Note: the PDK is modified. The flow below ran on IHP SG13G2 with a modified .lib file, in which the cells' delays, pin capacitances and power were randomly rescaled. The results are therefore not those of the original IHP SG13G2. The other PDK files (.lef, .gds, wire RC) are unchanged.

**config.mk**
```make
export PLATFORM = ihp-sg13g2
export DESIGN_NAME = lsu_flat
export DESIGN_NICKNAME = d
export VERILOG_FILES = /design/src/rtl/lsu_if.sv /design/src/rtl/lsu.sv /design/src/flat_wrapper.sv
export SDC_FILE = /design/constraint.sdc
export NUM_CORES = 1
export LEC_CHECK = 0
export BUFFER_PORTS_ARGS = -buffer_cell sg13g2_buf_4
export CORE_MARGIN = 22
export CORE_UTILIZATION = 52
export CTS_BUF_LIST = sg13g2_buf_8 sg13g2_buf_16
export DETAILED_ROUTE_END_ITERATION = 12
export GPL_TIMING_DRIVEN = 0
export LIB_FILES = /design/modified/sg13g2_stdcell_typ_1p20V_25C.lib
export MAX_ROUTING_LAYER = Metal4
export PLACE_DENSITY = 0.95
export SETUP_SLACK_MARGIN = 0.4
export SYNTH_ARGS = -nofsm -noshare
export SYNTH_HDL_FRONTEND = slang
export SYNTH_SLANG_ARGS = --single-unit
```
**constraint.sdc**
```tcl
create_clock -name clk -period 4.69 [get_ports clk]
set_clock_uncertainty 0.2 [all_clocks]
set_input_delay 0 -clock clk [delete_from_list [all_inputs] [get_ports clk]]
set_output_delay 0 -clock clk [all_outputs]
set_load 0.02 [all_outputs]
```
**src/rtl/lsu_if.sv**
```systemverilog
`default_nettype none
// ============================================================================
// Module      : lsu_if
// Description : Request/response data-bus interface between the load/store
//               unit (master) and the data memory / bus fabric (slave).
//               Request : req_valid, req_ready, req_write, req_addr,
//                         req_wdata, req_wstrb
//               Response: rsp_valid, rsp_rdata
// Revision    : 1.0 - initial release
// ============================================================================
interface lsu_if #(
    parameter int XLEN = 32
);
    logic            req_valid;
    logic            req_ready;
    logic            req_write;
    logic [XLEN-1:0] req_addr;
    logic [XLEN-1:0] req_wdata;
    logic [3:0]      req_wstrb;
    logic            rsp_valid;
    logic [XLEN-1:0] rsp_rdata;

    modport master (
        output req_valid,
        input  req_ready,
        output req_write,
        output req_addr,
        output req_wdata,
        output req_wstrb,
        input  rsp_valid,
        input  rsp_rdata
    );

    modport slave (
        input  req_valid,
        output req_ready,
        input  req_write,
        input  req_addr,
        input  req_wdata,
        input  req_wstrb,
        output rsp_valid,
        output rsp_rdata
    );
endinterface
`default_nettype wire

```
**src/rtl/lsu.sv**
```systemverilog
`default_nettype none
// ============================================================================
// Module      : lsu
// Description : Load/store unit. Turns a load/store from the execution stage
//               into a single request/response bus transaction, stalls the
//               core until it completes and returns aligned, extended load
//               data for write-back. Misaligned H/W accesses are flagged and
//               never reach the bus.
// Ports       : clk, rst          - clock, asynchronous active-high reset
//               mem_read/mem_write- instruction is a load / store
//               mem_opcode        - funct3 size/sign encoding
//               addr, wdata       - byte address, store data (rs2)
//               bus               - lsu_if master (request/response bus)
//               lsu_stall         - hold PC/architectural state
//               lsu_done          - one-cycle completion pulse
//               lsu_rdata         - formatted load data (valid with done)
//               lsu_misalign      - one-cycle misaligned-access pulse
// Revision    : 1.0 - initial release
// ============================================================================
module lsu #(
    parameter int XLEN    = 32,
    parameter int MEMOP_W = 3
) (
    input  wire logic               clk,
    input  wire logic               rst,
    input  wire logic               mem_read,
    input  wire logic               mem_write,
    input  wire logic [MEMOP_W-1:0] mem_opcode,
    input  wire logic [XLEN-1:0]    addr,
    input  wire logic [XLEN-1:0]    wdata,
    lsu_if.master                   bus,
    output logic                    lsu_stall,
    output logic                    lsu_done,
    output logic [XLEN-1:0]         lsu_rdata,
    output logic                    lsu_misalign
);

    // funct3[1:0] selects the size; funct3[2] selects zero-extension.
    // Every size code other than B/H (including 011/110/111) acts as W.
    localparam logic [1:0] c_SZ_B = 2'b00;
    localparam logic [1:0] c_SZ_H = 2'b01;

    typedef enum logic [1:0] {
        S_IDLE = 2'd0,
        S_REQ  = 2'd1,
        S_RESP = 2'd2
    } state_t;

    state_t          r_state;
    state_t          w_state_nxt;

    logic            r_req_write;
    logic [XLEN-1:0] r_req_addr;
    logic [XLEN-1:0] r_req_wdata;
    logic [3:0]      r_req_wstrb;
    logic [1:0]      r_size;
    logic            r_unsigned;
    logic [1:0]      r_off;

    logic            w_access;
    logic            w_misalign;
    logic            w_launch;
    logic            w_req_valid;
    logic [XLEN-1:0] w_lane_wdata;
    logic [3:0]      w_lane_wstrb;
    logic [7:0]      w_byte;
    logic [15:0]     w_half;

    // ------------------------------------------------------------------
    // Access decode (only meaningful in IDLE)
    // ------------------------------------------------------------------
    always_comb begin
        w_access   = mem_read | mem_write;
        w_misalign = 1'b0;
        if (mem_opcode[1:0] == c_SZ_H)
            w_misalign = addr[0];
        else if (mem_opcode[1:0] != c_SZ_B)
            w_misalign = (addr[1:0] != 2'b00);
    end

    // Store lane replication: the bus picks the bytes via the strobes, so
    // the data is simply copied into every lane.
    always_comb begin
        w_lane_wdata = wdata;
        w_lane_wstrb = 4'b1111;
        case (mem_opcode[1:0])
            c_SZ_B: begin
                w_lane_wdata = {4{wdata[7:0]}};
                w_lane_wstrb = 4'b0001 << addr[1:0];
            end
            c_SZ_H: begin
                w_lane_wdata = {2{wdata[15:0]}};
                w_lane_wstrb = 4'b0011 << addr[1:0];
            end
            default: begin
                w_lane_wdata = wdata;
                w_lane_wstrb = 4'b1111;
            end
        endcase
    end

    // ------------------------------------------------------------------
    // FSM: state register
    // ------------------------------------------------------------------
    always_ff @(posedge clk or posedge rst) begin
        if (rst)
            r_state <= S_IDLE;
        else
            r_state <= w_state_nxt;
    end

    // ------------------------------------------------------------------
    // FSM: next state and outputs. Stall drops in the done cycle so the
    // core retires the instruction and does not relaunch the access.
    // ------------------------------------------------------------------
    always_comb begin
        w_state_nxt  = r_state;
        w_req_valid  = 1'b0;
        w_launch     = 1'b0;
        lsu_stall    = 1'b0;
        lsu_done     = 1'b0;
        lsu_misalign = 1'b0;
        case (r_state)
            S_IDLE: begin
                if (w_access) begin
                    if (w_misalign) begin
                        lsu_misalign = 1'b1;
                    end else begin
                        w_launch    = 1'b1;
                        lsu_stall   = 1'b1;
                        w_state_nxt = S_REQ;
                    end
                end
            end
            S_REQ: begin
                w_req_valid = 1'b1;
                lsu_stall   = 1'b1;
                if (bus.req_ready)
                    w_state_nxt = S_RESP;
            end
            S_RESP: begin
                if (bus.rsp_valid) begin
                    lsu_done    = 1'b1;
                    w_state_nxt = S_IDLE;
                end else begin
                    lsu_stall = 1'b1;
                end
            end
            default: w_state_nxt = S_IDLE;
        endcase
    end

    // ------------------------------------------------------------------
    // Request capture: fields are latched once at launch so the request
    // stays stable through REQ regardless of what the core drives.
    // ------------------------------------------------------------------
    always_ff @(posedge clk or posedge rst) begin
        if (rst) begin
            r_req_write <= 1'b0;
            r_req_addr  <= '0;
            r_req_wdata <= '0;
            r_req_wstrb <= 4'b0000;
            r_size      <= 2'b00;
            r_unsigned  <= 1'b0;
            r_off       <= 2'b00;
        end else if (w_launch) begin
            r_req_write <= mem_write;
            r_req_addr  <= {addr[XLEN-1:2], 2'b00};
            r_req_wdata <= w_lane_wdata;
            r_req_wstrb <= mem_write ? w_lane_wstrb : 4'b0000;
            r_size      <= mem_opcode[1:0];
            r_unsigned  <= mem_opcode[2];
            r_off       <= addr[1:0];
        end
    end

    assign bus.req_valid = w_req_valid;
    assign bus.req_write = r_req_write;
    assign bus.req_addr  = r_req_addr;
    assign bus.req_wdata = r_req_wdata;
    assign bus.req_wstrb = r_req_wstrb;

    // ------------------------------------------------------------------
    // Load formatting from the raw bus word using the captured offset
    // ------------------------------------------------------------------
    always_comb begin
        case (r_off)
            2'd0:    w_byte = bus.rsp_rdata[7:0];
            2'd1:    w_byte = bus.rsp_rdata[15:8];
            2'd2:    w_byte = bus.rsp_rdata[23:16];
            default: w_byte = bus.rsp_rdata[31:24];
        endcase
        w_half = r_off[1] ? bus.rsp_rdata[31:16] : bus.rsp_rdata[15:0];

        case (r_size)
            c_SZ_B:  lsu_rdata = r_unsigned ? {24'd0, w_byte}
                                            : {{24{w_byte[7]}}, w_byte};
            c_SZ_H:  lsu_rdata = r_unsigned ? {16'd0, w_half}
                                            : {{16{w_half[15]}}, w_half};
            default: lsu_rdata = bus.rsp_rdata;
        endcase
    end

endmodule
`default_nettype wire

```
**src/flat_wrapper.sv**
```systemverilog
// flat-port wrapper written by rule: the top's interface ports become plain ports
module lsu_flat 
#(
    parameter int XLEN    = 32,
    parameter int MEMOP_W = 3
)
  (clk, rst, mem_read, mem_write, mem_opcode, addr, wdata, lsu_stall, lsu_done, lsu_rdata, lsu_misalign, bus_req_valid, bus_req_ready, bus_req_write, bus_req_addr, bus_req_wdata, bus_req_wstrb, bus_rsp_valid, bus_rsp_rdata);
  lsu_if #(.XLEN(XLEN)) bus_i ();
  input  wire logic clk;
  input  wire logic rst;
  input  wire logic mem_read;
  input  wire logic mem_write;
  input  wire logic [MEMOP_W-1:0] mem_opcode;
  input  wire logic [XLEN-1:0] addr;
  input  wire logic [XLEN-1:0] wdata;
  output logic lsu_stall;
  output logic lsu_done;
  output logic [XLEN-1:0] lsu_rdata;
  output logic lsu_misalign;
  output wire logic [$bits(bus_i.req_valid)-1:0] bus_req_valid;
  input wire logic [$bits(bus_i.req_ready)-1:0] bus_req_ready;
  output wire logic [$bits(bus_i.req_write)-1:0] bus_req_write;
  output wire logic [$bits(bus_i.req_addr)-1:0] bus_req_addr;
  output wire logic [$bits(bus_i.req_wdata)-1:0] bus_req_wdata;
  output wire logic [$bits(bus_i.req_wstrb)-1:0] bus_req_wstrb;
  input wire logic [$bits(bus_i.rsp_valid)-1:0] bus_rsp_valid;
  input wire logic [$bits(bus_i.rsp_rdata)-1:0] bus_rsp_rdata;
  assign bus_req_valid = bus_i.req_valid;
  assign bus_i.req_ready = bus_req_ready;
  assign bus_req_write = bus_i.req_write;
  assign bus_req_addr = bus_i.req_addr;
  assign bus_req_wdata = bus_i.req_wdata;
  assign bus_req_wstrb = bus_i.req_wstrb;
  assign bus_i.rsp_valid = bus_rsp_valid;
  assign bus_i.rsp_rdata = bus_rsp_rdata;
  lsu #(.XLEN(XLEN), .MEMOP_W(MEMOP_W)) u_core (.clk(clk), .rst(rst), .mem_read(mem_read), .mem_write(mem_write), .mem_opcode(mem_opcode), .addr(addr), .wdata(wdata), .bus(bus_i), .lsu_stall(lsu_stall), .lsu_done(lsu_done), .lsu_rdata(lsu_rdata), .lsu_misalign(lsu_misalign));
endmodule
```
**ihp-sg13g2_excerpts/config.mk**
```make
# From ihp-sg13g2/config.mk (excerpt)
# A value set with ?= is a default, which the design's own settings replace.
export DONT_USE_CELLS += \
sg13g2_lgcp_1 \
sg13g2_sighold \
sg13g2_slgcp_1 \
sg13g2_dfrbp_2
export MIN_ROUTING_LAYER    ?= Metal2
export MAX_ROUTING_LAYER    ?= Metal5
```
**ihp-sg13g2_excerpts/tech.lef**
```lef
# From ihp-sg13g2/lef/sg13g2_tech.lef (excerpt)
LAYER Metal2
  TYPE ROUTING ;
  DIRECTION VERTICAL ;
  PITCH 0.48 ;
  WIDTH 0.20 ;
END Metal2
LAYER Metal3
  TYPE ROUTING ;
  DIRECTION HORIZONTAL ;
  PITCH 0.42 ;
  WIDTH 0.20 ;
END Metal3
LAYER Metal4
  TYPE ROUTING ;
  DIRECTION VERTICAL ;
  PITCH 0.48 ;
  WIDTH 0.20 ;
END Metal4
LAYER Metal5
  TYPE ROUTING ;
  DIRECTION HORIZONTAL ;
  PITCH 0.42 ;
  WIDTH 0.20 ;
END Metal5
# From ihp-sg13g2/lef/sg13g2_stdcell.lef (excerpt)
SITE CoreSite
  CLASS CORE ;
  SIZE 0.48 BY 3.78 ;
END CoreSite
```
**ihp-sg13g2_excerpts/setRC.tcl**
```tcl
# From ihp-sg13g2/setRC.tcl (excerpt)
# Resistance in kohm and capacitance in pF, per um of wire. Final timing uses extracted values instead.
set_layer_rc -layer Metal2 -resistance 2.53519E-03 -capacitance 1.69121E-04
set_layer_rc -layer Metal3 -resistance 1.54329E-03 -capacitance 1.82832E-04
set_layer_rc -layer Metal4 -resistance 6.31424E-04 -capacitance 1.66454E-04
set_layer_rc -layer Metal5 -resistance 6.84051E-04 -capacitance 8.57431E-05
set_wire_rc -signal -resistance 2.07259E-03 -capacitance 1.73072E-04
set_wire_rc -clock -resistance 2.48603E-03 -capacitance 1.44812E-04
```
**ihp-sg13g2_excerpts/modified/cells.lib**
```liberty
/* Modified .lib (not the original IHP SG13G2 values) */
/* Excerpt of the modified library that the flow read. It holds, for a selection of cell families,
   the type with the most instances after synthesis of run 1. Some cells of the worst setup path
   after synthesis of run 1 are included. Some of that path's arcs have their delay table, with only
   the index points near the path's slews and loads. Of an arc's conditions, only those that set its
   delay on the path are kept. Further tables are examples, with their first few index points only.
   Other cells, attributes and tables are omitted. */
/* /design/modified/sg13g2_stdcell_typ_1p20V_25C.lib (modified) */
library (sg13g2_stdcell_typ_1p20V_25C) {
  delay_model : table_lookup;
  capacitive_load_unit (1,pf);
  leakage_power_unit : "1pW";
  time_unit : "1ns";
  voltage_unit : "1V";
  input_threshold_pct_fall : 50;
  input_threshold_pct_rise : 50;
  nom_voltage : 1.2;
  output_threshold_pct_fall : 50;
  output_threshold_pct_rise : 50;
  slew_lower_threshold_pct_fall : 20;
  slew_lower_threshold_pct_rise : 20;
  slew_upper_threshold_pct_fall : 80;
  slew_upper_threshold_pct_rise : 80;
  power_lut_template (POWER_7x7ds1) {
    variable_1 : input_transition_time;
    variable_2 : total_output_net_capacitance;
  }
  lu_table_template (TIMING_DELAY_7x7ds1) {
    variable_1 : input_net_transition;
    variable_2 : total_output_net_capacitance;
  }
  power_lut_template (passive_POWER_7x1ds1) {
    variable_1 : input_transition_time;
  }
  cell (sg13g2_a21oi_1) {
    area : 9.072;
    cell_leakage_power : 262.152;
    pin (Y) {
      direction : "output";
      function : "!((A1*A2)+B1)";
      max_capacitance : 0.3;
      timing () {
        related_pin : "A1";
        timing_sense : negative_unate;
        timing_type : combinational;
        cell_rise (TIMING_DELAY_7x7ds1) {
          index_1 ("0.0186, 0.0966");
          index_2 ("0.001, 0.0234");
          values ( \
            "0.0300225, 0.11437", \
            "0.0464946, 0.135144" \
          );
        }
      }
    }
    pin (A1) {
      direction : "input";
      capacitance : 0.002381;
    }
    pin (A2) {
      direction : "input";
      capacitance : 0.0024091;
    }
    pin (B1) {
      direction : "input";
      capacitance : 0.00227385;
    }
  }
  cell (sg13g2_and2_1) {
    area : 9.072;
    cell_leakage_power : 262.835;
    pin (X) {
      direction : "output";
      function : "(A*B)";
      max_capacitance : 0.3;
    }
    pin (A) {
      direction : "input";
      capacitance : 0.00239001;
    }
    pin (B) {
      direction : "input";
      capacitance : 0.00238395;
    }
  }
  cell (sg13g2_and3_1) {
    area : 12.7008;
    pin (X) {
      direction : "output";
      function : "(A*B*C)";
      max_capacitance : 0.3;
      timing () {
        related_pin : "C";
        timing_sense : positive_unate;
        timing_type : combinational;
        cell_fall (TIMING_DELAY_7x7ds1) {
          index_1 ("0.0186, 0.0966");
          index_2 ("0.001, 0.0234, 0.039");
          values ( \
            "0.0428574, 0.079241, 0.101164", \
            "0.0667108, 0.10354, 0.125548" \
          );
        }
      }
    }
    pin (A) {
      direction : "input";
      capacitance : 0.00238358;
    }
    pin (B) {
      direction : "input";
      capacitance : 0.00236355;
    }
    pin (C) {
      direction : "input";
      capacitance : 0.00237113;
    }
  }
  cell (sg13g2_buf_1) {
    area : 7.2576;
    cell_leakage_power : 220.634;
    pin (X) {
      direction : "output";
      function : "A";
      max_capacitance : 0.3;
      timing () {
        related_pin : "A";
        timing_sense : positive_unate;
        timing_type : combinational;
        cell_rise (TIMING_DELAY_7x7ds1) {
          index_1 ("0.0186, 0.0966");
          index_2 ("0.001, 0.0234");
          values ( \
            "0.0367787, 0.0853331", \
            "0.061401, 0.110429" \
          );
        }
      }
    }
    pin (A) {
      direction : "input";
      capacitance : 0.00185598;
    }
  }
  cell (sg13g2_buf_2) {
    area : 9.072;
    pin (X) {
      direction : "output";
      function : "A";
      max_capacitance : 0.6;
      timing () {
        related_pin : "A";
        timing_sense : positive_unate;
        timing_type : combinational;
        cell_rise (TIMING_DELAY_7x7ds1) {
          index_1 ("0.0186, 0.0966, 0.174");
          index_2 ("0.001, 0.0468");
          values ( \
            "0.0414905, 0.0933895", \
            "0.0691962, 0.121895", \
            "0.0871224, 0.140917" \
          );
        }
      }
    }
    pin (A) {
      direction : "input";
      capacitance : 0.00214779;
    }
  }
  cell (sg13g2_dfrbpq_1) {
    area : 48.9888;
    cell_leakage_power : 648.355;
    pin (Q) {
      direction : "output";
      function : "IQ";
      max_capacitance : 0.3;
      timing () {
        related_pin : "CLK";
        timing_sense : non_unate;
        timing_type : rising_edge;
        cell_rise (TIMING_DELAY_7x7ds1) {
          index_1 ("0.0186, 0.0966");
          index_2 ("0.001, 0.0234, 0.039");
          values ( \
            "0.131302, 0.186107, 0.222492", \
            "0.162862, 0.21815, 0.254633" \
          );
        }
      }
    }
    pin (CLK) {
      direction : "input";
      capacitance : 0.00274198;
      internal_power () {
        rise_power (passive_POWER_7x1ds1) {
          index_1 ("0.0186, 0.0966");
          values ( \
            "0.0154655, 0.0149247" \
          );
        }
      }
    }
    pin (D) {
      direction : "input";
      capacitance : 0.00140542;
    }
    pin (RESET_B) {
      direction : "input";
      capacitance : 0.00503579;
    }
    ff (IQ,IQN) {
      clear : "RESET_B'";
      clocked_on : "CLK";
      next_state : "D";
    }
  }
  cell (sg13g2_inv_1) {
    area : 5.4432;
    cell_leakage_power : 136.087;
    pin (Y) {
      direction : "output";
      function : "!(A)";
      max_capacitance : 0.3;
      timing () {
        related_pin : "A";
        timing_sense : negative_unate;
        timing_type : combinational;
        cell_rise (TIMING_DELAY_7x7ds1) {
          index_1 ("0.0186, 0.0966");
          index_2 ("0.001, 0.0234");
          values ( \
            "0.0180969, 0.0747093", \
            "0.0350534, 0.112094" \
          );
        }
      }
    }
    pin (A) {
      direction : "input";
      capacitance : 0.00283878;
    }
  }
  cell (sg13g2_mux2_1) {
    area : 18.144;
    cell_leakage_power : 302.997;
    pin (X) {
      direction : "output";
      function : "(!S*A0)+(S*A1)";
      max_capacitance : 0.3;
      timing () {
        related_pin : "S";
        timing_sense : negative_unate;
        timing_type : combinational;
        when : "(A0 * !A1)";
        cell_fall (TIMING_DELAY_7x7ds1) {
          index_1 ("0.0186, 0.0966");
          index_2 ("0.001, 0.0234");
          values ( \
            "0.152468, 0.225152", \
            "0.189191, 0.261797" \
          );
        }
      }
      internal_power () {
        related_pin : "S";
        rise_power (POWER_7x7ds1) {
          index_1 ("0.0186, 0.0966, 0.174");
          index_2 ("0.001, 0.0234, 0.039");
          values ( \
            "0.014069, 0.0146589, 0.0147015", \
            "0.0139274, 0.0144874, 0.014578", \
            "0.0138791, 0.0143293, 0.0144248" \
          );
        }
      }
    }
    pin (A0) {
      direction : "input";
      capacitance : 0.00197419;
    }
    pin (A1) {
      direction : "input";
      capacitance : 0.00204807;
    }
    pin (S) {
      direction : "input";
      capacitance : 0.00358572;
    }
  }
  cell (sg13g2_nand2_1) {
    area : 7.2576;
    cell_leakage_power : 144.617;
    pin (Y) {
      direction : "output";
      function : "!(A*B)";
      max_capacitance : 0.3;
      timing () {
        related_pin : "A";
        timing_sense : negative_unate;
        timing_type : combinational;
        cell_fall (TIMING_DELAY_7x7ds1) {
          index_1 ("0.0186, 0.0966");
          index_2 ("0.001, 0.0234, 0.039");
          values ( \
            "0.0280388, 0.115452, 0.174731", \
            "0.049226, 0.154007, 0.214065" \
          );
        }
      }
    }
    pin (A) {
      direction : "input";
      capacitance : 0.00245304;
    }
    pin (B) {
      direction : "input";
      capacitance : 0.0025314;
    }
  }
  cell (sg13g2_nor2b_1) {
    area : 9.072;
    cell_leakage_power : 149.797;
    pin (Y) {
      direction : "output";
      function : "!(A+!B_N)";
      max_capacitance : 0.3;
      timing () {
        related_pin : "A";
        timing_sense : negative_unate;
        timing_type : combinational;
        cell_rise (TIMING_DELAY_7x7ds1) {
          index_1 ("0.0186, 0.0966, 0.174");
          index_2 ("0.001, 0.0234, 0.039");
          values ( \
            "0.0275512, 0.131109, 0.20144", \
            "0.0454382, 0.158621, 0.229042", \
            "0.0550807, 0.184706, 0.256237" \
          );
        }
      }
    }
    pin (A) {
      direction : "input";
      capacitance : 0.0026019;
    }
    pin (B_N) {
      direction : "input";
      capacitance : 0.00201668;
    }
  }
  cell (sg13g2_o21ai_1) {
    area : 9.072;
    cell_leakage_power : 293.805;
    pin (Y) {
      direction : "output";
      function : "!((A1+A2)*B1)";
      max_capacitance : 0.3;
      timing () {
        related_pin : "A2";
        timing_sense : negative_unate;
        timing_type : combinational;
        cell_rise (TIMING_DELAY_7x7ds1) {
          index_1 ("0.0186, 0.0966");
          index_2 ("0.001, 0.0234");
          values ( \
            "0.0409387, 0.151455", \
            "0.0615282, 0.176394" \
          );
        }
      }
      internal_power () {
        related_pin : "B1";
        rise_power (POWER_7x7ds1) {
          index_1 ("0.0186, 0.0966, 0.174");
          index_2 ("0.001, 0.0234");
          values ( \
            "0.00257195, 0.00335189", \
            "0.00233903, 0.00299344", \
            "0.00256422, 0.00277375" \
          );
        }
      }
    }
    pin (A1) {
      direction : "input";
      capacitance : 0.00286582;
    }
    pin (A2) {
      direction : "input";
      capacitance : 0.00283951;
    }
    pin (B1) {
      direction : "input";
      capacitance : 0.00272819;
    }
  }
  cell (sg13g2_or2_1) {
    area : 9.072;
    cell_leakage_power : 237.833;
    pin (X) {
      direction : "output";
      function : "(A+B)";
      max_capacitance : 0.3;
      timing () {
        related_pin : "A";
        timing_sense : positive_unate;
        timing_type : combinational;
        cell_rise (TIMING_DELAY_7x7ds1) {
          index_1 ("0.0186, 0.0966, 0.174");
          index_2 ("0.001, 0.0234, 0.039");
          values ( \
            "0.0603124, 0.130905, 0.177378", \
            "0.100078, 0.17123, 0.21776", \
            "0.125722, 0.197804, 0.244291" \
          );
        }
      }
    }
    pin (A) {
      direction : "input";
      capacitance : 0.00251812;
    }
    pin (B) {
      direction : "input";
      capacitance : 0.00234306;
    }
  }
  cell (sg13g2_tielo) {
    area : 7.2576;
    cell_leakage_power : 66.5252;
    pin (L_LO) {
      direction : "output";
      function : "0";
    }
  }
}
```
(results with the modified .lib)
# [The excerpt's cells in the synthesized netlist of run 1]
[synth_cell_usage] cell="dfrbpq_1" n=74 total_area_um2=3625.2
[synth_cell_usage] cell="mux2_1" n=61 total_area_um2=1106.8
[synth_cell_usage] cell="nand2_1" n=49 total_area_um2=355.6
[synth_cell_usage] cell="o21ai_1" n=48 total_area_um2=435.5
[synth_cell_usage] cell="nor2b_1" n=33 total_area_um2=299.4
[synth_cell_usage] cell="a21oi_1" n=22 total_area_um2=199.6
[synth_cell_usage] cell="buf_1" n=16 total_area_um2=116.1
[synth_cell_usage] cell="buf_2" n=8 total_area_um2=72.6
[synth_cell_usage] cell="inv_1" n=7 total_area_um2=38.1
[synth_cell_usage] cell="and2_1" n=3 total_area_um2=27.2
[synth_cell_usage] cell="and3_1" n=1 total_area_um2=12.7
[synth_cell_usage] cell="or2_1" n=1 total_area_um2=9.1
[synth_cell_usage] cell="tielo" n=1 total_area_um2=7.3
[synth_cell_usage] cell="types not in the excerpt (10)" n=72 total_area_um2=750.5
[synth_cell_usage] cell="all cells" n=396 total_area_um2=7055.6

# [Worst setup path after synthesis of run 1, arc by arc]
# No wires, ideal clock.
[synth_launch] path_type="register to output" launch_clock_arrival_ns=0.0000
[synth_path_arcs] cell="dfrbpq_1" pins="CLK->Q" edge_in_out="rise->rise" in_slew_ns=0.0000 fanout=5 load_pF=0.0142 arc_delay_ns=0.1559
[synth_path_arcs] cell="mux2_1" pins="S->X" edge_in_out="rise->fall" in_slew_ns=0.0568 fanout=1 load_pF=0.0023 arc_delay_ns=0.1748
[synth_path_arcs] cell="and3_1" pins="C->X" edge_in_out="fall->fall" in_slew_ns=0.0362 fanout=2 load_pF=0.0052 arc_delay_ns=0.0551
[synth_path_arcs] cell="o21ai_1" pins="A2->Y" edge_in_out="fall->rise" in_slew_ns=0.0181 fanout=1 load_pF=0.0019 arc_delay_ns=0.0452
[synth_path_arcs] cell="buf_1" pins="A->X" edge_in_out="rise->rise" in_slew_ns=0.0390 fanout=6 load_pF=0.0143 arc_delay_ns=0.0722
[synth_path_arcs] cell="buf_2" pins="A->X" edge_in_out="rise->rise" in_slew_ns=0.0504 fanout=10 load_pF=0.0268 arc_delay_ns=0.0822
[synth_path_arcs] cell="nand2_1" pins="A->Y" edge_in_out="rise->fall" in_slew_ns=0.0487 fanout=1 load_pF=0.0200 arc_delay_ns=0.1161
[synth_capture] arrival_time_ns=0.7013 t_required_ns=4.4900 slack_ns=3.7887

(results with the modified .lib)
==> results.json, run 1 <==
{
  "synth_area_um2": 7056,
  "dp_hpwl_mm": 19.33,
  "port_buffers": 207,
  "synth_comb_area_leader": "multiplexers",
  "cts_buffers": 17,
  "gp_congestion": 0.8022,
  "synth_area_per_cell_um2": 17.82,
  "clk_path_buf_depth": 2,
  "synthMuxAreaShare_pct": 15.69,
  "stop_error": "[ERROR DPL-0033] detailed placement checks failed during check placement.",
  "synth-xor-area-share_pct": 0,
  "synthFlopType": "dfrbpq_1",
  "cts-root-buf": "buf_8",
  "die_h_um": 160.5,
  "synth_seq_cells": 74,
  "cts_max_level": 4,
  "pin_count": 210,
  "synthCells": 396,
  "synth.distinct_cells": 23,
  "initial_utilization_pct": 53.57,
  "lastStage": "clock tree synthesis (4_1_cts)",
  "pre_cts_ws_ns": 3.379,
  "cts_resized": 0,
  "status": "did not finish",
  "synth_compound_area_share_pct": 14.85,
  "row_count": 30,
  "yosysWarningCount": 1,
  "clock_sinks": 74,
  "post-cts-setup-buffer-count": 0,
  "yosysSeqAreaShare_pct": 51.38,
  "yosys.area_share.simple_pct": 13.53,
  "hold_buffers": 123,
  "die_x_um": 160.5
}
==> metrics by stage <==
step / hold slack [ns] / util, % / cells / cell area, µm²
after floorplan: -0.1408 / - / 397 / 7063
after global placement: -0.08076 / 76.43 / 604 / 10070
after detailed placement: -0.07684 / 78.36 / 639 / 10320
==> cell usage after synthesis (2+ instances only) <==
library cell / instances / share of area, %
buf_4: 6 / 1.2
a21oi_1: 22 / 2.8
nor2b_2: 2 / 0.36
nand2_1: 49 / 5.0
mux2_1: 61 / 16
dfrbpq_1: 74 / 51
inv_1: 7 / 0.54
and2_1: 3 / 0.39
nor2_1: 23 / 2.4
a21o_1: 18 / 3.2
o21ai_1: 48 / 6.2
buf_2: 8 / 1.0
nand2b_1: 2 / 0.26
a22oi_1: 17 / 2.6
buf_1: 16 / 1.6
nor2b_1: 33 / 4.2
==> cell families after synthesis <==
group	count (synthesis)
and+or+nand+nor	118
AOI/OAI and AO/OA	105
DFF	74
muxes	61
buffers and inverters	37
other	1
==> inputs of run 2 (changes only) <==
CORE_UTILIZATION = 40   (was 52)
CTS_BUF_LIST = unset   (was sg13g2_buf_8 sg13g2_buf_16)
MAX_ROUTING_LAYER = unset   (was Metal4)
PLACE_DENSITY = unset   (was 0.95)
PLACE_DENSITY_LB_ADDON = 0.15   (was unset)
SETUP_SLACK_MARGIN = unset   (was 0.4)
(results with the modified .lib)
==> run 2 against run 1 <==
The flow now finishes, with violations (hold timing, fanout limit). Synthesized area stayed put. Synthesized cell count stayed put.
==> results.json, run 2 <==
{
  "synth_commonest_cells": "dfrbpq_1, mux2_1, nand2_1",
  "p_per_area_nw_per_um2": 323.7,
  "fin_total_pwr_w": 0.004172,
  "status": "finished, violations left",
  "cts_resized": 0,
  "synth.most_common_cell": "dfrbpq_1",
  "synthCells": 396,
  "hold_ws_ns": -0.003738,
  "drv_cap": 0,
  "pin_count": 210,
  "synth_seq_cells": 74,
  "final_nets": 897,
  "slew_headroom_pct": 91.03,
  "synth_top_area_cell": "dfrbpq_1",
  "wl_per_cell_um": 30.85,
  "p_seq_share_pct": 45.5,
  "clock.fmax_ghz": 0.5926,
  "final_cell_mix": "buf_4, dlygate4sd3_1, dfrbpq_1",
  "cts_max_level": 4,
  "cts_tree": "built",
  "die_h_um": 176.8,
  "die-area_um2": 31260,
  "hold_class": "input port to output pin",
  "cp_max_fo": 8,
  "drtIter0Drc": 228,
  "grt_pass1_wl_mm": 35.78,
  "dp_hpwl_mm": 18.51,
  "yosysSeqAreaShare_pct": 51.38,
  "clockPowerShare_pct": 10.6,
  "first_global_vias": 4553,
  "post-cts-setup-buffer-count": 0,
  "drive_above_1_share_pct": 30.15,
  "placed_area_um2": 10360,
  "port_buffers": 207,
  "vdd_drop_max_mv": 3.959,
  "cts_buffers": 17,
  "p_int_w": 0.003126,
  "rsz0062_at_grt": "no",
  "power.leakage_nw": 619.7,
  "core_area_um2": 17030,
  "synth_area_um2": 7056,
  "initial_utilization_pct": 41.44,
  "power_switching_share_pct": 25.07,
  "final_common_cell": "buf_4",
  "final-hold-violation-count": 2,
  "pre_cts_ws_ns": 3.327,
  "drc": 0,
  "synth_area_per_cell_um2": 17.82,
  "drv_slew": 0,
  "cts-root-buf": "buf_4",
  "power_frac_comb_pct": 43.9,
  "finalSetupViolCount": 0,
  "vias": 4348,
  "path_class": "input port to register",
  "row_count": 34,
  "violations": "hold timing, fanout limit",
  "synth.distinct_cells": 23,
  "netlist.area_leader.share_pct": 51.38,
  "grt_max_degree": 17,
  "finalSetupTns_ns": 0,
  "clk_pin_slew_ns": 0.02,
  "track_usage_pct": 10.54,
  "worst_slew_pin_slew_ns": 0.2248,
  "area_delta_synth_final_pct": 82.67,
  "routed_wl_mm": 24.56,
  "fin_area_um2": 12890,
  "clock_sinks": 74,
  "antenna_left": 0,
  "min_period_over_period_pct": 35.98,
  "wl_metal3_mm": 9.809,
  "antennaDiodeCount": 0,
  "synth.top_cells.by_area": "dfrbpq_1, mux2_1, o21ai_1, nand2_1, nor2b_1",
  "period_needed_ns": 1.688,
  "worstSetupEndpointType": "register",
  "largest_reg_flops": 32,
  "firstDrtPassIters": 5,
  "die_x_um": 176.8,
  "globalRouteOverflowTotal": 0,
  "clk_path_buf_depth": 2,
  "route.metal4.wl_um": 921,
  "via_per_inst": 5.462,
  "worstPathArrival_ns": 1.60,
  "metal2Wirelength_mm": 13.82,
  "cp-start-kind": "input port",
  "nWellTaps": 0,
  "gp_congestion": 0.5622,
  "synthFlopType": "dfrbpq_1",
  "clock_latency_ns": 0.21,
  "yosysWarningCount": 1,
  "drv_fanout": 1,
  "switchingPower_w": 0.001046,
  "grt_antenna_before_repair": 0,
  "worst_slack_ns": 3.002,
  "crit_required_ns": 4.60,
  "hold_buffers": 129
}
run 2: cell counts after synthesis:
Identical to the previous run, type by type.
run 2: logic make-up after synthesis:
| group | synth area share [%] |
|---|---|
| buf+inv | 4.449 |
| simple gates | 13.53 |
| other cells | 0.1029 |
| flops | 51.38 |
| compound gates | 14.85 |
| mux | 15.69 |
run 2: stage by stage:
step,instances,util (%)
global route,796,75.70
finish,796,75.70
detailed placement,644,60.84
CTS,796,75.70
global placement,604,59.13
floorplan,397,-
run 2: path summary, 6_finish.rpt:
| kind | from | to | slack [ns] | depth (start not counted) |
|---|---|---|---|---|
| setup / recovery | mem_write | u_core.bus.req_wdata[21]$_DFFE_PP0P_ | 3.00 | 12 |
| hold / removal | bus_rsp_rdata[10] | lsu_rdata[10] | -0.004 | 4 |
| setup reg to reg | u_core.r_state[0]$_DFFE_PP0P_ | u_core.bus.req_wdata[21]$_DFFE_PP0P_ | 3.30 | 9 |
| hold reg to reg | u_core.bus.req_wdata[19]$_DFFE_PP0P_ | u_core.bus.req_wdata[19]$_DFFE_PP0P_ | 0.03 | 2 |
| max in group asynchronous | rst | u_core.bus.req_addr[29]$_DFFE_PP0P_ | 3.58 | 7 |
| min in group asynchronous | rst | u_core.r_state[1]$_DFFE_PP0P_ | 0.14 | 4 |
run 2: critical path, cell delays in order:
cell and delay, ns:
dlygate4sd3_1 0.26, dlygate4sd3_1 0.28, buf_4 0.06, or2_1 0.12
nand4_1 0.05, buf_2 0.07, buf_1 0.15, buf_4 0.11
buf_1 0.17, buf_2 0.11, buf_1 0.14, o21ai_1 0.07
run 2: per-layer routing:
metal   global-route usage [%]  part of all wire (%)  vias to the layer above
Metal4                  0.7711                   3.8                        0
Metal5                       0                     0                        -
Metal1                       -                     -                     2221
Metal2                   27.83                    56                     2008
Metal3                   15.16                    40                      119
run 2: area by class of cell:
class | count | area [µm²]
flip-flops and latches | 74 | 3625
inverters | 7 | 38.10
repair buffers | 376 | 5401
tie cells | 2 | 14.52
plain buffers | 30 | 275.8
multi-input cells | 284 | 3110
fillers | 695 | 4137
clock inverters | 6 | 32.66
clock buffers | 17 | 391.9
run 2: power by group through the flow:
stage / Combinational, W / Sequential (W) / Clock [W]
after floorplan: 0.000721 / 0.00204 / 0
after global placement: 0.00167 / 0.00190 / 0
after detailed placement: 0.00172 / 0.00190 / 0
after CTS: 0.00184 / 0.00190 / 0.000449
after global routing: 0.00194 / 0.00192 / 0.000473
final: 0.00183 / 0.00190 / 0.000442
No activity file was read; power rests on OpenSTA's default activity.
==> inputs of run 3 (changes only) <==
clock period = 1.6 ns   (was 4.69 ns; I/O delays follow)
(results with the modified .lib)
==> run 3 against run 2 <==
The flow still finishes with violations (hold timing, fanout limit). Sequential share of layout area is essentially flat. Die area is the same. Setup slack lost 2.9 ns. Cell count is the same. Largest cell class unchanged.
==> results.json, run 3 (same netlist as run 2, synthesis figures left out) <==
{
  "whs_path_depth": 4,
  "worstPathCellList": "dlygate4sd3_1, buf_4, buf_2, buf_1, buf_1, buf_1, buf_1, buf_1, a21oi_1, dlygate4sd3_1, o21ai_1",
  "period_needed_ns": 1.497,
  "crit_required_ns": 1.51,
  "grt_antenna_before_repair": 0,
  "cts_tree": "built",
  "power_frac_comb_pct": 43.9,
  "drive_above_1_share_pct": 30.40,
  "clk_path_buf_depth": 2,
  "dp_hpwl_mm": 18.51,
  "globalRouteOverflowTotal": 0,
  "min_period_over_period_pct": 93.56,
  "antennaDiodeCount": 0,
  "cp_common_cell": "buf_1",
  "finalSetupTns_ns": 0,
  "pin_count": 210,
  "drtIter0Drc": 257,
  "port_buffers": 207,
  "final_cell_mix": "buf_4, dlygate4sd3_1, dfrbpq_1",
  "clk_pin_slew_ns": 0.02,
  "worstRegToRegCells": 9,
  "power_switching_share_pct": 25.02,
  "die-area_um2": 31260,
  "final_nets": 897,
  "fin_cells": 796,
  "die_x_um": 176.8,
  "track_usage_pct": 10.55,
  "cp_max_fo": 8,
  "drv_slew": 0,
  "fin_area_um2": 12890,
  "post-cts-setup-buffer-count": 0,
  "crit_path_max_incr_delay_ns": 0.28,
  "via_per_inst": 5.495,
  "grt_pass1_wl_mm": 35.82,
  "hold_class": "input port to output pin",
  "clock_latency_ns": 0.21,
  "cts_max_level": 4,
  "drc": 0,
  "clock_sinks": 74,
  "drv_fanout": 1,
  "cp-start-kind": "input port",
  "final_common_cell": "buf_4",
  "p_int_w": 0.009168,
  "firstDrtPassIters": 5,
  "p_per_area_nw_per_um2": 948.4,
  "worst_slew_pin_slew_ns": 0.2228,
  "pre_cts_ws_ns": 0.2373,
  "clockPowerShare_pct": 10.6,
  "drv_cap": 0,
  "core_area_um2": 17030,
  "nWellTaps": 0,
  "gp_congestion": 0.5622,
  "final-hold-violation-count": 2,
  "clock.fmax_ghz": 0.6680,
  "row_count": 34,
  "initial_utilization_pct": 41.44,
  "wl_per_cell_um": 30.89,
  "largest_reg_flops": 32,
  "die_h_um": 176.8,
  "power.leakage_nw": 619.1,
  "antenna_left": 0,
  "crit_slowest_cell": "dlygate4sd3_1",
  "placed_area_um2": 10360,
  "first_global_vias": 4554,
  "finalSetupViolCount": 0,
  "cts_buffers": 17,
  "vdd_drop_max_mv": 11.71,
  "routed_wl_mm": 24.59,
  "grt_max_degree": 17,
  "rsz0062_at_grt": "no",
  "violations": "hold timing, fanout limit",
  "placed_cells": 644,
  "cts-root-buf": "buf_4",
  "status": "finished, violations left",
  "worst_slack_ns": 0.1030,
  "area_delta_synth_final_pct": 82.72,
  "worstSetupEndpointType": "register",
  "vias": 4374,
  "p_seq_share_pct": 45.5,
  "path_class": "input port to register",
  "slew_headroom_pct": 91.11,
  "hold_ws_ns": -0.005056,
  "fillers": 696,
  "worstPathArrival_ns": 1.40,
  "switchingPower_w": 0.003060
}
## run 3: cell types whose count changed in the layout (fill, tap and decap cells not counted)
cell	change
buf_1	-2
buf_2	+2
## run 3: repair_timing
action	CTS	global route
gates resized for setup	0	2
hold buffers	129	0
endpoints found under the hold margin	102	0
endpoints found under the setup margin	0	1
## run 3: final cells by class
class,instances,area (µm²),share of cell area (%)
buffer,30,275.8,2.139
clock buffer,17,391.9,3.040
clock inverter,6,32.66,0.2533
inverter,7,38.10,0.2955
multi-input combinational,284,3110,24.12
sequential,74,3625,28.12
tie,2,14.52,0.1126
timing repair buffer,376,5405,41.92
## run 3: routing by layer
| layer | vias up | track usage [%] | routed length, µm |
|---|---|---|---|
| Metal1 | 2221 | - | - |
| Metal2 | 2025 | 27.92 | 13720 |
| Metal3 | 128 | 15.14 | 9876 |
| Metal4 | 0 | 0.7711 | 995 |
| Metal5 | - | 0 | 0 |
## run 3: stage by stage
stage               total power, W  util (%)
floorplan                 0.008103         -
global placement           0.01045     59.13
detailed placement         0.01062     60.84
CTS                        0.01227     75.70
global route               0.01273     75.72
finish                     0.01223     75.72
## run 3: worst max-delay path: cells and delay by family
family | cells | cell delay [ns]
AOI/OAI and AO/OA | 2 | 0.12
buffers and inverters | 9 | 1.29
## run 3: final timing paths
check / startpoint / to / slack, ns
max: mem_opcode[1] / u_core.bus.req_wdata[21]$_DFFE_PP0P_ / 0.10
min: bus_rsp_rdata[10] / lsu_rdata[10] / -0.005
max reg2reg: u_core.r_state[0]$_DFFE_PP0P_ / u_core.bus.req_wdata[21]$_DFFE_PP0P_ / 0.21
min reg2reg: u_core.bus.req_wdata[16]$_DFFE_PP0P_ / u_core.bus.req_wdata[16]$_DFFE_PP0P_ / 0.03
max in group asynchronous: rst / u_core.bus.req_addr[29]$_DFFE_PP0P_ / 0.50
min in group asynchronous: rst / u_core.r_state[1]$_DFFE_PP0P_ / 0.14
## run 3: power groups by stage
stage | Clock, W | Combinational (W) | Sequential [W]
6_report | 0.00130 | 0.00537 | 0.00556
5_1_grt | 0.00139 | 0.00570 | 0.00564
4_1_cts | 0.00132 | 0.00539 | 0.00557
3_5_place_dp | 0 | 0.00504 | 0.00558
3_3_place_gp | 0 | 0.00489 | 0.00556
2_1_floorplan | 0 | 0.00211 | 0.00599
==> inputs of run 4 (changes only) <==
CORE_MARGIN = unset   (was 22)
REMOVE_ABC_BUFFERS = 1   (was unset)
(results with the modified .lib)
==> run 4 against run 3 <==
Largest power group unchanged. Routed wire length shrank 8.5%. Critical path depth is the same. The run ends with fanout limit unresolved. Cell count shrank 2.0%. Sequential power is essentially flat. Clock-buffer cell count is the same. Maximum frequency shrank 1.7%. Combinational power shrank 4%. Die area shrank 9.9%. Via count shrank 1.2%.
==> results.json, run 4 (same netlist as run 2, synthesis figures left out) <==
{
  "drtIter0Drc": 337,
  "cts_max_level": 4,
  "period_needed_ns": 1.522,
  "routed_wl_mm": 22.50,
  "initial_utilization_pct": 41.44,
  "cts-root-buf": "buf_4",
  "postLayoutCoreUtil_pct": 74.68,
  "drv_cap": 0,
  "metal2Wirelength_mm": 12.88,
  "fillers": 673,
  "final_nets": 881,
  "final_cell_mix": "buf_4, dlygate4sd3_1, dfrbpq_1",
  "clk_pin_slew_ns": 0.02,
  "area_delta_synth_final_pct": 80.20,
  "worstRegToRegCells": 7,
  "clock_sinks": 74,
  "power.leakage_nw": 629.1,
  "drv_fanout": 1,
  "cp-start-kind": "input port",
  "clk_path_buf_depth": 2,
  "cts_tree": "built",
  "core_area_um2": 17030,
  "vias": 4322,
  "worstPathArrival_ns": 1.45,
  "clock.fmax_ghz": 0.6569,
  "drc": 0,
  "worstSetupEndpointType": "register",
  "rsz0062_at_grt": "no",
  "largest_reg_flops": 32,
  "grt_pass1_wl_mm": 34.02,
  "fin_cells": 780,
  "nWellTaps": 0,
  "die-area_um2": 28160,
  "globalRouteOverflowTotal": 0,
  "wl_per_cell_um": 28.84,
  "cp_common_cell": "buf_1",
  "crit_slowest_cell": "dlygate4sd3_1",
  "final-hold-violation-count": 0,
  "worstPathCellList": "dlygate4sd3_1, buf_4, buf_1, buf_1, nand2_1, nand4_1, buf_2, buf_1, a22oi_1, dlygate4sd3_1, inv_1",
  "grt_antenna_before_repair": 0,
  "antenna_left": 0,
  "pre_cts_ws_ns": 0.09688,
  "dp_hpwl_mm": 15.91,
  "grt_max_degree": 17,
  "hold_class": "input port to output pin",
  "min_from": "bus_rsp_rdata[8]",
  "critPathLaunch": "mem_opcode[0]",
  "crit_path_end": "u_core.bus.req_wstrb[0]$_DFFE_PP0P_",
  "die_x_um": 167.8,
  "via_per_inst": 5.541,
  "rrSetupSlack_ns": 0.25,
  "vdd_drop_max_mv": 9.996,
  "cp_max_fo": 8,
  "route.metal4.wl_um": 486,
  "crit_required_ns": 1.53,
  "pin_count": 210,
  "worst_slew_pin_slew_ns": 0.2549,
  "row_count": 34,
  "die_h_um": 167.8,
  "finalSetupTns_ns": 0,
  "path_class": "input port to register",
  "violations": "fanout limit",
  "min_period_over_period_pct": 95.14,
  "finalSetupViolCount": 0,
  "wl_metal3_mm": 9.127,
  "antennaDiodeCount": 0,
  "worst_slack_ns": 0.07777,
  "p_per_area_nw_per_um2": 945.2,
  "gp_congestion": 0.5628,
  "r2r-end": "u_core.bus.req_wstrb[0]$_DFFE_PP0P_",
  "regToRegStartpoint": "u_core.r_state[0]$_DFFE_PP0P_",
  "port_buffers": 207,
  "cts_buffers": 17,
  "drive_above_1_share_pct": 29.62,
  "slew_headroom_pct": 89.83,
  "placed_cells": 629,
  "crit_path_max_incr_delay_ns": 0.27,
  "final_common_cell": "buf_4",
  "first_global_vias": 4480,
  "track_usage_pct": 10.86,
  "status": "finished, violations left",
  "firstDrtPassIters": 4,
  "clock_latency_ns": 0.22,
  "drv_slew": 0
}
[run 4: worst min-delay path by stage]
stage	endpoint	slack, ns	cells past startpoint
global placement	u_core.r_state[0]$_DFFE_PP0P_	-0.08	2
CTS	lsu_rdata[29]	0.00009	4
finish	lsu_rdata[8]	0.002	4
floorplan	lsu_done	-0.14	1
detailed placement	u_core.r_state[0]$_DFFE_PP0P_	-0.07	2
global route	lsu_rdata[8]	0.006	4
[run 4: critical path: cells and delay by family]
family | cells | cell delay, ns
AND/OR/NAND/NOR | 2 | 0.29
AO/OA/AOI/OAI | 1 | 0.06
buffers and inverters | 8 | 1.08
[run 4: where the power goes]
part | switching [W] | total [W] | internal, W
clock | 0.000481 | 0.00128 | 0.000803
sequential | 0.000302 | 0.00556 | 0.00526
combinational | 0.00222 | 0.00518 | 0.00296
total | 0.00300 | 0.0120 | 0.00902
[run 4: layout make-up]
| type | count | area (µm²) | share of cell area (%) |
|---|---|---|---|
| Timing Repair Buffer | 390 | 5503 | 43.28 |
| Sequential cell | 74 | 3625 | 28.51 |
| Multi-Input combinational cell | 284 | 3110 | 24.46 |
| Clock buffer | 17 | 391.9 | 3.082 |
| Inverter | 7 | 38.10 | 0.2997 |
| Clock inverter | 6 | 32.66 | 0.2568 |
| Tie cell | 2 | 14.52 | 0.1142 |
[run 4: metal layers]
metal | vias to the layer above | GRT usage, % | part of all wire (%)
Metal1 | 2196 | - | -
Metal2 | 2018 | 29.75 | 57
Metal3 | 106 | 15.33 | 41
Metal4 | 2 | 0.08076 | 2.2
Metal5 | - | 0 | 0.022
[run 4: per-stage QoR]
step	power [W]	hold WS [ns]	area (µm²)
after floorplan	0.008240	-0.1408	6788
after global placement	0.01070	-0.08256	9792
after detailed placement	0.01047	-0.07444	10190
after CTS	0.01200	0.00009424	12690
after global routing	0.01252	0.005800	12720
final	0.01202	0.001583	12720
[run 4: what timing repair did]
item	CTS	global route
setup buffers	0	0
setup endpoints to repair	0	22
hold buffers	127	1
gates resized for setup	0	5
endpoints found under the hold margin	116	1
